## src/rtl/iter_pkg.sv

```systemverilog
// rtl/iter_pkg.sv - shared state encoding and drain defaults for the iteration controller and FIR-side blocks
package iter_pkg;

  typedef enum logic [1:0] {
    ST_IDLE  = 2'd0,
    ST_FEED  = 2'd1,
    ST_DRAIN = 2'd2,
    ST_DONE  = 2'd3
  } iter_state_e;

  localparam int DRAIN_CYCLES_DEF = 4;
  localparam int DRAIN_CNT_W      = 8;

endpackage

```

## src/rtl/iter_controller.sv

```systemverilog
// rtl/iter_controller.sv - sequences iterative reconstruction runs: feed, FIR drain gap, done pulse
module iter_controller
  import iter_pkg::*;
#(
  parameter int SAMPLE_W     = 16,
  parameter int ITER_W       = 8,
  parameter int DRAIN_CYCLES = DRAIN_CYCLES_DEF
) (
  input  logic                clock,
  input  logic                reset,
  input  logic                start,
  input  logic                abort,
  input  logic [ITER_W-1:0]   cfg_num_iters,
  input  logic [SAMPLE_W-1:0] cfg_sig_len,
  input  logic                lvl_gen_valid,
  input  logic                sigbuff_valid,
  input  logic                fir_ready,
  output logic                iter_input_mux,
  output logic                iter_input_enable,
  output logic                sigbuff_rewind,
  output logic                busy,
  output logic                done,
  output logic [ITER_W-1:0]   iter_idx
);

  localparam logic [DRAIN_CNT_W-1:0] DRAIN_LAST = DRAIN_CNT_W'(DRAIN_CYCLES - 1);

  iter_state_e            state, nxt_state;
  logic [SAMPLE_W-1:0]    sample_cnt, nxt_sample_cnt;
  logic [DRAIN_CNT_W-1:0] drain_cnt, nxt_drain_cnt;
  logic [SAMPLE_W-1:0]    sig_len_q, nxt_sig_len;
  logic [ITER_W-1:0]      num_iters_q, nxt_num_iters;
  logic [ITER_W-1:0]      nxt_iter_idx;
  logic                   nxt_mux, nxt_enable, nxt_rewind, nxt_busy, nxt_done;
  logic                   accept;

  // A sample is consumed only when the FIR takes it and the selected source offers one.
  assign accept = iter_input_enable & fir_ready &
                  (iter_input_mux ? lvl_gen_valid : sigbuff_valid);

  // State, counters, latched config and every output are registered here.
  always_ff @(posedge clock or negedge reset) begin
    if (!reset) begin
      state             <= ST_IDLE;
      sample_cnt        <= '0;
      drain_cnt         <= '0;
      sig_len_q         <= '0;
      num_iters_q       <= '0;
      iter_idx          <= '0;
      iter_input_mux    <= 1'b1;
      iter_input_enable <= 1'b0;
      sigbuff_rewind    <= 1'b0;
      busy              <= 1'b0;
      done              <= 1'b0;
    end else begin
      state             <= nxt_state;
      sample_cnt        <= nxt_sample_cnt;
      drain_cnt         <= nxt_drain_cnt;
      sig_len_q         <= nxt_sig_len;
      num_iters_q       <= nxt_num_iters;
      iter_idx          <= nxt_iter_idx;
      iter_input_mux    <= nxt_mux;
      iter_input_enable <= nxt_enable;
      sigbuff_rewind    <= nxt_rewind;
      busy              <= nxt_busy;
      done              <= nxt_done;
    end
  end

  // Next-state and next-output decode; outputs are the registered image of the next state.
  always_comb begin
    nxt_state      = state;
    nxt_sample_cnt = sample_cnt;
    nxt_drain_cnt  = drain_cnt;
    nxt_sig_len    = sig_len_q;
    nxt_num_iters  = num_iters_q;
    nxt_iter_idx   = iter_idx;
    nxt_mux        = iter_input_mux;
    nxt_enable     = iter_input_enable;
    nxt_rewind     = 1'b0;
    case (state)
      ST_IDLE: begin
        nxt_mux    = 1'b1;
        nxt_enable = 1'b0;
        // abort in the same cycle suppresses start
        if (start && !abort) begin
          if (cfg_num_iters != '0 && cfg_sig_len != '0) begin
            nxt_state      = ST_FEED;
            nxt_num_iters  = cfg_num_iters;
            nxt_sig_len    = cfg_sig_len;
            nxt_iter_idx   = '0;
            nxt_sample_cnt = '0;
            nxt_enable     = 1'b1;
          end else begin
            nxt_state = ST_DONE;
          end
        end
      end
      ST_FEED: begin
        if (abort) begin
          nxt_state  = ST_DONE;
          nxt_enable = 1'b0;
        end else if (accept) begin
          if (sample_cnt == sig_len_q - SAMPLE_W'(1)) begin
            nxt_state      = ST_DRAIN;
            nxt_enable     = 1'b0;
            nxt_sample_cnt = '0;
            nxt_drain_cnt  = '0;
          end else begin
            nxt_sample_cnt = sample_cnt + SAMPLE_W'(1);
          end
        end
      end
      ST_DRAIN: begin
        if (abort) begin
          nxt_state = ST_DONE;
        end else if (drain_cnt == DRAIN_LAST) begin
          if (iter_idx == num_iters_q - ITER_W'(1)) begin
            nxt_state = ST_DONE;
          end else begin
            // later iterations refine the buffered signal rather than the level generator
            nxt_state    = ST_FEED;
            nxt_iter_idx = iter_idx + ITER_W'(1);
            nxt_mux      = 1'b0;
            nxt_rewind   = 1'b1;
            nxt_enable   = 1'b1;
          end
        end else begin
          nxt_drain_cnt = drain_cnt + DRAIN_CNT_W'(1);
        end
      end
      ST_DONE: begin
        nxt_state  = ST_IDLE;
        nxt_mux    = 1'b1;
        nxt_enable = 1'b0;
      end
      default: begin
        nxt_state = ST_IDLE;
      end
    endcase
    nxt_busy = (nxt_state != ST_IDLE);
    nxt_done = (nxt_state == ST_DONE);
  end

endmodule
```

## config.mk

```make
export PLATFORM = asap7
export DESIGN_NAME = iter_controller
export DESIGN_NICKNAME = d
export VERILOG_FILES = /design/src/rtl/iter_pkg.sv /design/src/rtl/iter_controller.sv
export SDC_FILE = /design/constraint.sdc
export NUM_CORES = 1
export LEC_CHECK = 0
export BUFFER_PORTS_ARGS = -buffer_cell BUFx2_ASAP7_75t_R
export CAP_MARGIN = 10
export CORE_ASPECT_RATIO = 1.25
export CORE_MARGIN = 0.5
export CORE_UTILIZATION = 54
export CORNER = WC
export DETAILED_ROUTE_END_ITERATION = 7
export GPL_TIMING_DRIVEN = 1
export PLACE_DENSITY_LB_ADDON = 0.25
export SYNTH_ARGS = -nofsm -noshare
export SYNTH_HDL_FRONTEND = slang
export SYNTH_SLANG_ARGS = --single-unit
```

## constraint.sdc

```tcl
# times in ps, capacitances in fF
create_clock -name clock -period 520 [get_ports clock]
set_input_delay 26 -clock clock [delete_from_list [all_inputs] [get_ports clock]]
set_output_delay 26 -clock clock [all_outputs]
set_load 2 [all_outputs]
```

==> results by group, run 1 <==
Die
  – Core ar.: 105 um^2
  – Starting density of the core: 56.0%
  – Die H: 12.6 um
  – # IOs: 44
  – Die width: 10.3 um
  – Die ar.: 130 um^2
  – Row count: 42

Placement
  – RePlAce Congestion: approximately 0.56
  – Placed cell count: 657
  – Post-DP HPWL: 908 um
  – Pre-CTS setup slack: -36.0 ps
  – # port buffers: 43

Run status
  – Failing checks: negative setup slack
  – Status: complete, but fails checks

Yosys
  – Post-synth top cells: DFFASRHQNx1, INVx1, AO21x1, AND3x1, NOR2x1
  – Yosys top cell area share: 40.8%
  – Synth Cell Area: 58.6 um^2
  – Ys flop type: DFFASRHQNx1
  – Synth warn: 1
  – FFs w/ async S/R, synth: between 90% and 100%
  – Synth Area per Inst: 0.143 um^2
  – Synth area leader: DFFASRHQNx1
  – Seq cells post-synth: 63
  – Top post-synthesis cells by area: DFFASRHQNx1, XNOR2x2, AO21x1
  – Top-count cell post-synth: DFFASRHQNx1
  – Synthesized instance count: 411
  – Yosys cell types: 36
  – Seq/Total Area, Yosys: between 40% and 50%

Critical path
  – Data arrival, critical path: 613 ps
  – Critical path's slowest cell: DFFASRHQNx1
  – Crit. End Element: register
  – Max incr delay on CP: 118 ps
  – Crit-path max FO: 4
  – R2R depth: 8
  – Crit path launch type: register
  – Worst-path cell chain: AND5x1 > AND5x2 > OAI21x1 > AO21x1 > OR5x1 > OR4x1 > OA21x2 > NAND2x1
  – Worst Path Required: 582 ps
  – CP Class: reg -> reg

Final layout
  – NumNets Final: 674
  – Share of cells above drive strength 1: a little over two fifths
  – Layout Area Growth over Synthesis: 31.9%
  – Finished Layout Cells: 730
  – Inserted Diodes: 0
  – Final Util: between 70% and 80%

Timing
  – Post-layout worst setup margin: -30.7 ps
  – Min Hold Slack: between 0.01 and 0.015 ps
  – Max-slew violation count: 0
  – RSZ-0062 raised after global routing: true
  – Part of the cycle the worst path needs: 106%
  – Setup violators final: 32
  – Max Clock Freq: 1820 MHz
  – Tightest Pin Transition: 238 ps
  – Hold Violations, Final: 0
  – Min cycle time layout: 551 ps
  – Slew margin rel.: 25.5%
  – Layout Skew: ~6.5 ps

Drt
  – Wirelength, routed: 1300 um
  – M3 WL: between 700 and 800 um
  – M4 routed WL: 98 um
  – Post-route M2 wirelength: 427 um
  – Vias post-DR: 4,803
  – Final antenna-violating net count: 0
  – Initial drt markers: 67
  – Top sig layer: M5
  – DRC: 0
  – First-pass DRT Iterations: 4
  – Routed wire per std cell: approximately 1.8 um
  – Vias per inst: 6.58

Global routing
  – Largest net degree at the start of global routing: 53
  – Vias in the first global route: 4,629
  – Total Routing Usage GR: 12.6%
  – Global-route wire length before repair: 2120 um
  – Grt ovf: 0

CTS
  – Num CTS Buffers: 9
  – Clk sink count: 63
  – Root Buffer: BUFx4
  – Clock-pin slew on the worst setup and hold paths: between 30 and 40 ps
  – Clock latency on the worst-skew pair: 91 ps
  – CTS tree: built
  – Bufs on Longest Clock Path: 2
  – H-tree level count: 3

Power and ir drop
  – Power after layout: slightly below 0.0007 W
  – Pleak: 786 nW
  – Max rail drop VDD: 0.00461 V
  – PD cells: 8950 nW/um^2

Job
  – Total of max-cap violations: 0

Min path
  – Worst hold path type: in -> async
## report_power, final
| part | switching [W] | internal [W] | total [W] |
|---|---|---|---|
| Combinational | 0.000176 | 0.000225 | 0.000401 |
| Sequential | 0.0000444 | 0.000166 | 0.000210 |
| Clock | 0.0000390 | 0.0000412 | 0.0000802 |
| Total | 0.000259 | 0.000432 | 0.000692 |
## through the flow
step | setup TNS [ps] | area [um^2]
after floorplan | -281 | 61.5
after global placement | -378 | 71.0
after detailed placement | -558 | 71.0
after CTS | -425 | 77.0
after global routing | -889 | 77.3
final | -558 | 77.3
## kinds of logic after synthesis
kind of cell | share of synthesized area, %
AND/OR/NAND/NOR | 28.5
flip-flops | 40.8
buffers and inverters | 5.57
XOR/XNOR | 10.2
other | 0.0746
AO/OA/AOI/OAI | 14.9
## cells in the final DEF (no fill, tap or decap), types with 2 or more instances in the layout
cell	count
BUFx2	163
DFFASRHQNx1	63
TIEHIx1	63
INVx1	41
AO21x1	40
AND3x1	36
NOR2x1	26
XNOR2x2	23
NAND2x1	22
OR3x1	14
OR4x1	13
OA21x2	12
AND4x1	11
OR2x2	11
BUFx3	11
AND2x2	10
XOR2x2	10
OR5x1	10
BUFx4	9
OA211x2	8
AND2x4	8
AOI21x1	6
OAI21x1	6
XNOR2x1	4
AND5x2	3
OAI22x1	2
NAND3x1	2
AO221x1	2
NOR3x1	2
AO32x1	2
BUFx10	2
BUFx6f	2
## timing repair
action | in CTS | in global routing
endpoints found under the setup margin | 32 | 34
resized for setup | 8 | 2
setup buffers | 10 | 3
endpoints found under the hold margin | 75 | 0
pin swaps | 30 | 13
hold buffers | 46 | 0
gates cloned | 0 | 0
## registers in the layout, summed over array words and instances, names as in the netlist
| register | cells |
|---|---|
| iter_input_mux | 1 |
| iter_input_enable | 1 |
| busy | 1 |
| done | 1 |
| state | 2 |
| iter_idx | 8 |
| sig_len_q | 16 |
| drain_cnt | 8 |
| sample_cnt | 16 |
| num_iters_q | 8 |
| sigbuff_rewind | 1 |
## worst max-delay path, delay by kind of cell, from the launching register on
family / cells / cell delay [ps]
compound gates: 3 / 92
simple gates: 5 / 311
flops: 1 / 118
## layout make-up
| class | instances | area, um^2 |
|---|---|---|
| multi-input combinational | 292 | 31.9 |
| fill | 496 | 27.4 |
| sequential | 63 | 23.9 |
| timing repair buffer | 173 | 12.9 |
| tie | 63 | 2.76 |
| tap | 84 | 2.45 |
| inverter | 41 | 1.79 |
| clock buffer | 14 | 1.55 |
## per-layer routing
layer / vias to the layer above / GRT usage [%]
M7: - / 0
M6: 0 / 0
M5: 0 / 3.53
M4: 57 / 2.27
M3: 301 / 28.7
M2: 2615 / 26.2
M1: 1830 / -
## path summary, 6_finish.rpt
check | start | end | slack [ps]
min reg2reg | iter_input_enable | iter_input_enable | 85
max in group asynchronous | reset | sample_cnt[15] | 365
min in group clock | abort | iter_input_enable | 7
max | sig_len_q[9] | busy | -31
max reg2reg | sig_len_q[9] | busy | -31
min | reset | iter_idx[4] | 0.01
Note: power is estimated with default switching activity, not from simulation.
==> run 2: changes to the inputs <==
--- a/config.mk
+++ b/config.mk
@@ -8,7 +8,6 @@
 export BUFFER_PORTS_ARGS = -buffer_cell BUFx2_ASAP7_75t_R
 export CAP_MARGIN = 10
 export CORE_ASPECT_RATIO = 1.25
-export CORE_MARGIN = 0.5
 export CORE_UTILIZATION = 54
 export CORNER = WC
 export DETAILED_ROUTE_END_ITERATION = 7
==> run 2 against run 1 <==
  * The run still ends with negative setup slack unresolved
  * Largest cell class unchanged
  * Sequential share of layout area is 0.22 points lower
  * Core utilization is 0.097 points higher
  * Clock power is 2% lower
  * Final cell count is 0.82% higher
  * Die area is 18% higher
  * First-iteration DRC count is 15% higher
  * Flip-flop and latch count stayed put
  * Total power is 0.26% higher
  * Sequential power hardly changed
  * Global-route usage is 1.8 points lower
  * Routed wire length is 0.23% higher
  * Setup slack worse by 6.2 ps
==> results by group, run 2 (synthesized netlist as in run 1, its figures left out) <==
Critical path
  – R2R depth: 9 (+1)
  – Worst Path Required: 580 ps (-2 ps)
  – CP Class: reg -> reg
  – Reg-to-reg critical path startpoint: num_iters_q[3]
  – Data arrival, critical path: 617 ps (+5 ps)
  – Worst setup startpoint: num_iters_q[3]
  – Crit-path max FO: 4 (unchanged)
  – Crit path launch type: register
  – Crit. End Element: register

Power and ir drop
  – Cell Int Power: 0.000434 W (+0.53%)
  – Max rail drop VDD: 0.00438 V (-4.9%)
  – Seq pwr share: 30.3% (about the same)
  – Power after layout: 0.000694 W (+0.26%)
  – Part of the power in combinational logic: 58.3% (+0.3 points)
  – PD cells: 8910 nW/um^2 (-0.46%)
  – Pleak: 798 nW (+1.5%)
  – Switching share of power: 37.3% (-0.17 points)
  – Psw: 0.000259 W (-0.20%)
  – Clk pwr share: 11.4% (-0.2 points)

Run status
  – Status: complete, but fails checks
  – Failing checks: negative setup slack

Min path
  – Hold Crit Start: abort
  – Worst hold path type: in -> reg
  – Hold Path Stages: 4

Placement
  – Pre-CTS setup slack: -33.5 ps (+2.49 ps)
  – Post-DP HPWL: 918 um (+1.1%)
  – RePlAce Congestion: 0.556 (-1.1%)
  – Area after DPL: 71.2 um^2 (+0.29%)
  – # port buffers: 43 (unchanged)

Drt
  – First-pass DRT Iterations: 4 (unchanged)
  – Initial drt markers: 77 (+15%)
  – Wirelength, routed: 1300 um (+0.23%)
  – Routed wire per std cell: 1.77 um (-0.59%)
  – DRC: 0 (unchanged)
  – Final antenna-violating net count: 0 (unchanged)
  – Vias post-DR: 4,861 (+1.2%)
  – Vias per inst: 6.60 (+0.38%)

Final layout
  – Most common cell after layout, fill and taps aside: BUFx2
  – Most frequent cells in the layout: BUFx2, DFFASRHQNx1, TIEHIx1
  – Share of cells above drive strength 1: 43.7% (+0.83 points)
  – Final instance area: 77.8 um^2 (+0.72%)
  – Filler instances: 505 (+1.8%)
  – Largest registers: sample_cnt x16, sig_len_q x16
  – Layout Area Growth over Synthesis: 32.8%
  – NumNets Final: 680 (+0.89%)
  – Inserted Diodes: 0 (unchanged)

CTS
  – CTS tree: built
  – Clk sink count: 63 (unchanged)
  – Num CTS Buffers: 9 (unchanged)
  – Clock latency on the worst-skew pair: 89 ps (about the same)
  – Bufs on Longest Clock Path: 2 (unchanged)
  – Clock-pin slew on the worst setup and hold paths: 30 ps (-2 ps)
  – H-tree level count: 3 (unchanged)
  – Root Buffer: BUFx4

Die
  – Starting density of the core: 55.6% (-0.33 points)
  – Row count: 42 (unchanged)
  – Die width: 11.3 um (+9.7%)
  – Die H: 13.6 um (+7.9%)
  – # IOs: 44 (unchanged)
  – Core ar.: 105 um^2 (+0.58%)
  – Die ar.: 154 um^2 (+18%)

Timing
  – Slew margin rel.: 23.7% (-1.8 points)
  – Max Clock Freq: 1800 MHz (-1.1%)
  – Part of the cycle the worst path needs: 107% (+1.2 points)
  – Layout Skew: 5.57 ps (-0.879 ps)
  – Min cycle time layout: 557 ps (+6.18 ps)
  – Post-layout worst setup margin: -36.9 ps (-6.18 ps)
  – Setup violators final: 33 (+3.1%)
  – Tightest Pin Transition: 244 ps (+5.89 ps)
  – RSZ-0062 raised after global routing: true
  – Hold Violations, Final: 0 (unchanged)
  – Max-slew violation count: 0 (unchanged)

Global routing
  – Grt ovf: 0 (unchanged)
  – Vias in the first global route: 4,683 (+1.2%)
  – Total Routing Usage GR: 10.8% (-1.8 points)
  – Global-route wire length before repair: 2100 um (-0.76%)
  – Largest net degree at the start of global routing: 51 (-3.8%)

Job
  – Total of max-cap violations: 0 (unchanged)
run 2: critical path, cell delays in order (launching register included):
cell and delay, ps:
DFFASRHQNx1 116, AND5x2 77, AND3x1 44, XNOR2x2 55
OR5x2 80, AOI21x1 26, BUFx3 37, NOR2x2 19
XNOR2x2 45, AND2x2 28
run 2: power by group through the flow:
stage,clock network (W),registers [W],logic [W]
3_5_place_dp,0,0.000213,0.000374
4_1_cts,0.0000785,0.000210,0.000396
3_3_place_gp,0,0.000212,0.000370
6_report,0.0000788,0.000211,0.000405
2_1_floorplan,0,0.000218,0.000287
5_1_grt,0.0000838,0.000214,0.000422
run 2: layer usage:
layer	share of wire [%]	routed length, um	track usage, %
M7	0	0	0
M6	0	0	0
M5	3.1	40	3.63
M4	8.8	115	2.19
M3	56	731	25.1
M2	32	415	21.4
run 2: path summary, 6_finish.rpt:
| path | to | slack [ps] |
|---|---|---|
| max | iter_idx[1] | -37 |
| min | iter_input_enable | 7 |
| max reg2reg | iter_idx[1] | -37 |
| min reg2reg | iter_input_enable | 84 |
| max in group asynchronous | drain_cnt[5] | 330 |
| min in group asynchronous | drain_cnt[6] | 17 |
run 2: timing repair:
| action | 4_1_cts | 5_1_grt |
|---|---|---|
| endpoints found under the setup margin | 33 | 33 |
| hold buffers | 46 | 1 |
| setup buffers | 9 | 7 |
| pin swaps | 25 | 20 |
| hold endpoints to repair | 73 | 4 |
| resized for setup | 10 | 3 |
run 2: final cells by class:
cell class	count	area, um^2	share of cell area (%)
Sequential cell	63	23.9	30.7
Multi-Input combinational cell	292	32.0	41.1
Inverter	41	1.81	2.32
Timing Repair Buffer	179	13.4	17.2
Tie cell	63	2.76	3.54
Clock buffer	14	1.55	1.99
Tap cell	84	2.45	3.15
run 2: stage by stage:
step	std cells	TNS, ps	hold WS [ps]	utilization [%]
after floorplan	473	-281	-16.8	-
after global placement	660	-316	63.8	67.6
after detailed placement	660	-494	64.0	67.6
after CTS	729	-465	1.21	73.4
after global routing	736	-929	3.03	73.9
final	736	-598	6.86	73.9
==> run 3: changes to the inputs <==
--- a/config.mk
+++ b/config.mk
@@ -10,9 +10,10 @@
 export CORE_ASPECT_RATIO = 1.25
 export CORE_UTILIZATION = 54
 export CORNER = WC
+export CTS_CLUSTER_SIZE = 14
 export DETAILED_ROUTE_END_ITERATION = 7
 export GPL_TIMING_DRIVEN = 1
-export PLACE_DENSITY_LB_ADDON = 0.25
+export PLACE_DENSITY = 0.84
 export SYNTH_ARGS = -nofsm -noshare
 export SYNTH_HDL_FRONTEND = slang
 export SYNTH_SLANG_ARGS = --single-unit
==> run 3 against run 2 <==
  * The run still ends with negative setup slack unresolved
  * Global-route usage grew 0.49 points
  * Total power shrank 0.33%
  * First-iteration DRC count is 58% higher
  * Core utilization is 0.33 points lower
  * Clock-buffer cell count shrank 3
  * Routed wire length up 3.1%
  * Highest routed layer unchanged
==> results by group, run 3 (synthesized netlist as in run 1, its figures left out) <==
Drt
  – Routed wire per std cell: 1.84 um (+3.9%)
  – M3 WL: 760 um (+4.0%)
  – Vias post-DR: 4,878 (+0.35%)
  – Initial drt markers: 122 (+58%)
  – Wirelength, routed: 1340 um (+3.1%)
  – Final antenna-violating net count: 0 (unchanged)
  – M4 routed WL: 114 um (-0.87%)
  – Vias per inst: 6.67 (+1.0%)
  – DRC: 0 (unchanged)
  – First-pass DRT Iterations: 4 (unchanged)
  – Post-route M2 wirelength: 414 um (-0.24%)

Final layout
  – Multi-input logic area: 31.9 um^2 (-0.36%)
  – NumNets Final: 675 (-0.74%)
  – FF/Latch Area: 23.9 um^2 (unchanged)
  – Largest registers: sample_cnt x16, sig_len_q x16
  – Most frequent cells in the layout: BUFx2, DFFASRHQNx1, TIEHIx1
  – Layout Area Growth over Synthesis: 32.2%
  – Filler instances: 450 (-11%)
  – Inserted Diodes: 0 (unchanged)
  – Most common cell after layout, fill and taps aside: BUFx2
  – Final Util: 73.6% (-0.33 points)
  – Share of cells above drive strength 1: 43.0% (-0.74 points)

Min path
  – Worst hold path type: in -> reg
  – Hold Crit Start: abort

Critical path
  – Largest delay share family, worst path: simple AND/OR/NAND/NOR gates
  – Most used cell, CP: OA21x2
  – Crit path launch type: register
  – Worst setup startpoint: sig_len_q[2]
  – Worst-path cell chain: AND5x2 > OA211x2 > OA21x2 > AO221x1 > OR5x1 > OR4x1 > OA21x2 > NAND2x1
  – Buf/Inv on CP: 0 (-1)
  – Worst Path Required: 579 ps (about the same)
  – CP Class: reg -> reg
  – Max incr delay on CP: 118 ps (+2 ps)
  – Reg-to-reg critical path startpoint: sig_len_q[2]
  – Data arrival, critical path: 623 ps (+6 ps)
  – Crit-path max FO: 5 (+1)
  – Critical path's slowest cell: DFFASRHQNx1
  – Crit. End Element: register

CTS
  – CTS tree: built
  – Clock latency on the worst-skew pair: 92 ps (+3 ps)
  – Clock-pin slew on the worst setup and hold paths: 32 ps (+2 ps)
  – Root Buffer: BUFx4
  – Bufs on Longest Clock Path: 2 (unchanged)
  – H-tree level count: 3 (unchanged)
  – Num CTS Buffers: 9 (unchanged)
  – Clk sink count: 63 (unchanged)

Timing
  – Setup violators final: 36 (+9.1%)
  – Post-layout worst setup margin: -43.7 ps (-6.83 ps)
  – Layout Skew: 6.70 ps (+1.12 ps)
  – Tightest Pin Transition: 244 ps (-0.142 ps)
  – Hold Violations, Final: 0 (unchanged)
  – Min cycle time layout: 564 ps (+6.83 ps)
  – Max-slew violation count: 0 (unchanged)
  – Part of the cycle the worst path needs: 108% (+1.3 points)
  – RSZ-0062 raised after global routing: true
  – Max Clock Freq: 1770 MHz (-1.2%)
  – Slew margin rel.: 23.7% (+0.045 points)

Die
  – Die H: 13.6 um (unchanged)
  – Die ar.: 154 um^2 (unchanged)
  – Core ar.: 105 um^2 (unchanged)
  – Die width: 11.3 um (unchanged)
  – Row count: 42 (unchanged)
  – # IOs: 44 (unchanged)
  – Starting density of the core: 55.6% (unchanged)

Power and ir drop
  – Pleak: 794 nW (-0.58%)
  – Max rail drop VDD: 0.00461 V (+5.1%)
  – PD cells: 8920 nW/um^2 (+0.12%)

Placement
  – RePlAce Congestion: 0.584 (+5.1%)
  – # port buffers: 43 (unchanged)
  – Pre-CTS setup slack: -40.2 ps (-6.66 ps)
  – Post-DP HPWL: 918 um (about the same)

Global routing
  – Global-route wire length before repair: 2200 um (+4.9%)
  – Vias in the first global route: 4,712 (+0.62%)
  – Grt ovf: 0 (unchanged)
  – Largest net degree at the start of global routing: 37 (-27%)
  – Total Routing Usage GR: 11.3% (+0.49 points)

Run status
  – Failing checks: negative setup slack
  – Status: complete, but fails checks

Job
  – Total of max-cap violations: 0 (unchanged)
-- run 3: cell types whose count changed in the layout (fill, tap and decap cells not counted) --
cell / delta
AND2x4: -1
BUFx6f: +3
INVx3: +3
BUFx8: +1
NAND2x2: -1
INVx2: -1
BUFx5: -1
BUFx10: -1
NAND2x1: +1
AND2x2: +1
INVx1: +1
BUFx2: -10
-- run 3: metal layers --
| metal | vias up | share of wire, % | track usage [%] |
|---|---|---|---|
| M4 | 52 | 8.5 | 3.23 |
| M2 | 2675 | 31 | 21.8 |
| M3 | 321 | 57 | 25.9 |
| M5 | 0 | 4.0 | 3.76 |
| M1 | 1830 | - | - |
| M7 | - | 0 | 0 |
| M6 | 0 | 0 | 0 |
-- run 3: tightest hold or removal path, stage by stage --
cell	delay (ps)
BUFx2	23
BUFx2	36
OAI22x1	22
AOI21x1	14
-- run 3: stage by stage --
step	std cells	hold WS (ps)	cell area (um^2)	power (W)	TNS, ps
floorplan	473	-16.8	61.5	0.000505	-281
global placement	655	61.9	70.9	0.000579	-324
detailed placement	655	63.3	70.9	0.000587	-604
CTS	727	4.48	77.1	0.000679	-558
global route	731	4.73	77.5	0.000713	-1177
finish	731	4.89	77.5	0.000691	-934
-- run 3: path summary, 6_finish.rpt --
kind | end | slack (ps) | depth (start not counted)
setup / recovery | busy | -44 | 8
hold / removal | iter_input_enable | 5 | 4
setup reg to reg | busy | -44 | 8
hold reg to reg | iter_input_enable | 85 | 1
max in group asynchronous | drain_cnt[7] | 381 | 5
min in group asynchronous | iter_input_mux | 14 | 5
-- run 3: cell type report --
class                   count  area share, %
multi-input cells         292           41.1
flip-flops and latches     63           30.8
repair buffers            174           17.0
tie cells                  63           3.56
well taps                  84           3.16
inverters                  41           2.31
clock buffers              11           1.67
clock inverters             3          0.282
-- run 3: repair_timing --
action                                  4_1_cts  5_1_grt
resized for setup                             9        2
endpoints found under the setup margin       33       35
hold buffers                                 50        0
setup buffers                                 8        4
pin swaps                                    26       17
hold endpoints to repair                     62        0
-- run 3: power breakdown --
part	total [W]	switching [W]	leakage (nW)	internal [W]
Clock	0.0000782	0.0000407	25.6	0.0000375
Sequential	0.000212	0.0000463	138	0.000166
Combinational	0.000401	0.000177	630	0.000224
Total	0.000691	0.000264	794	0.000427
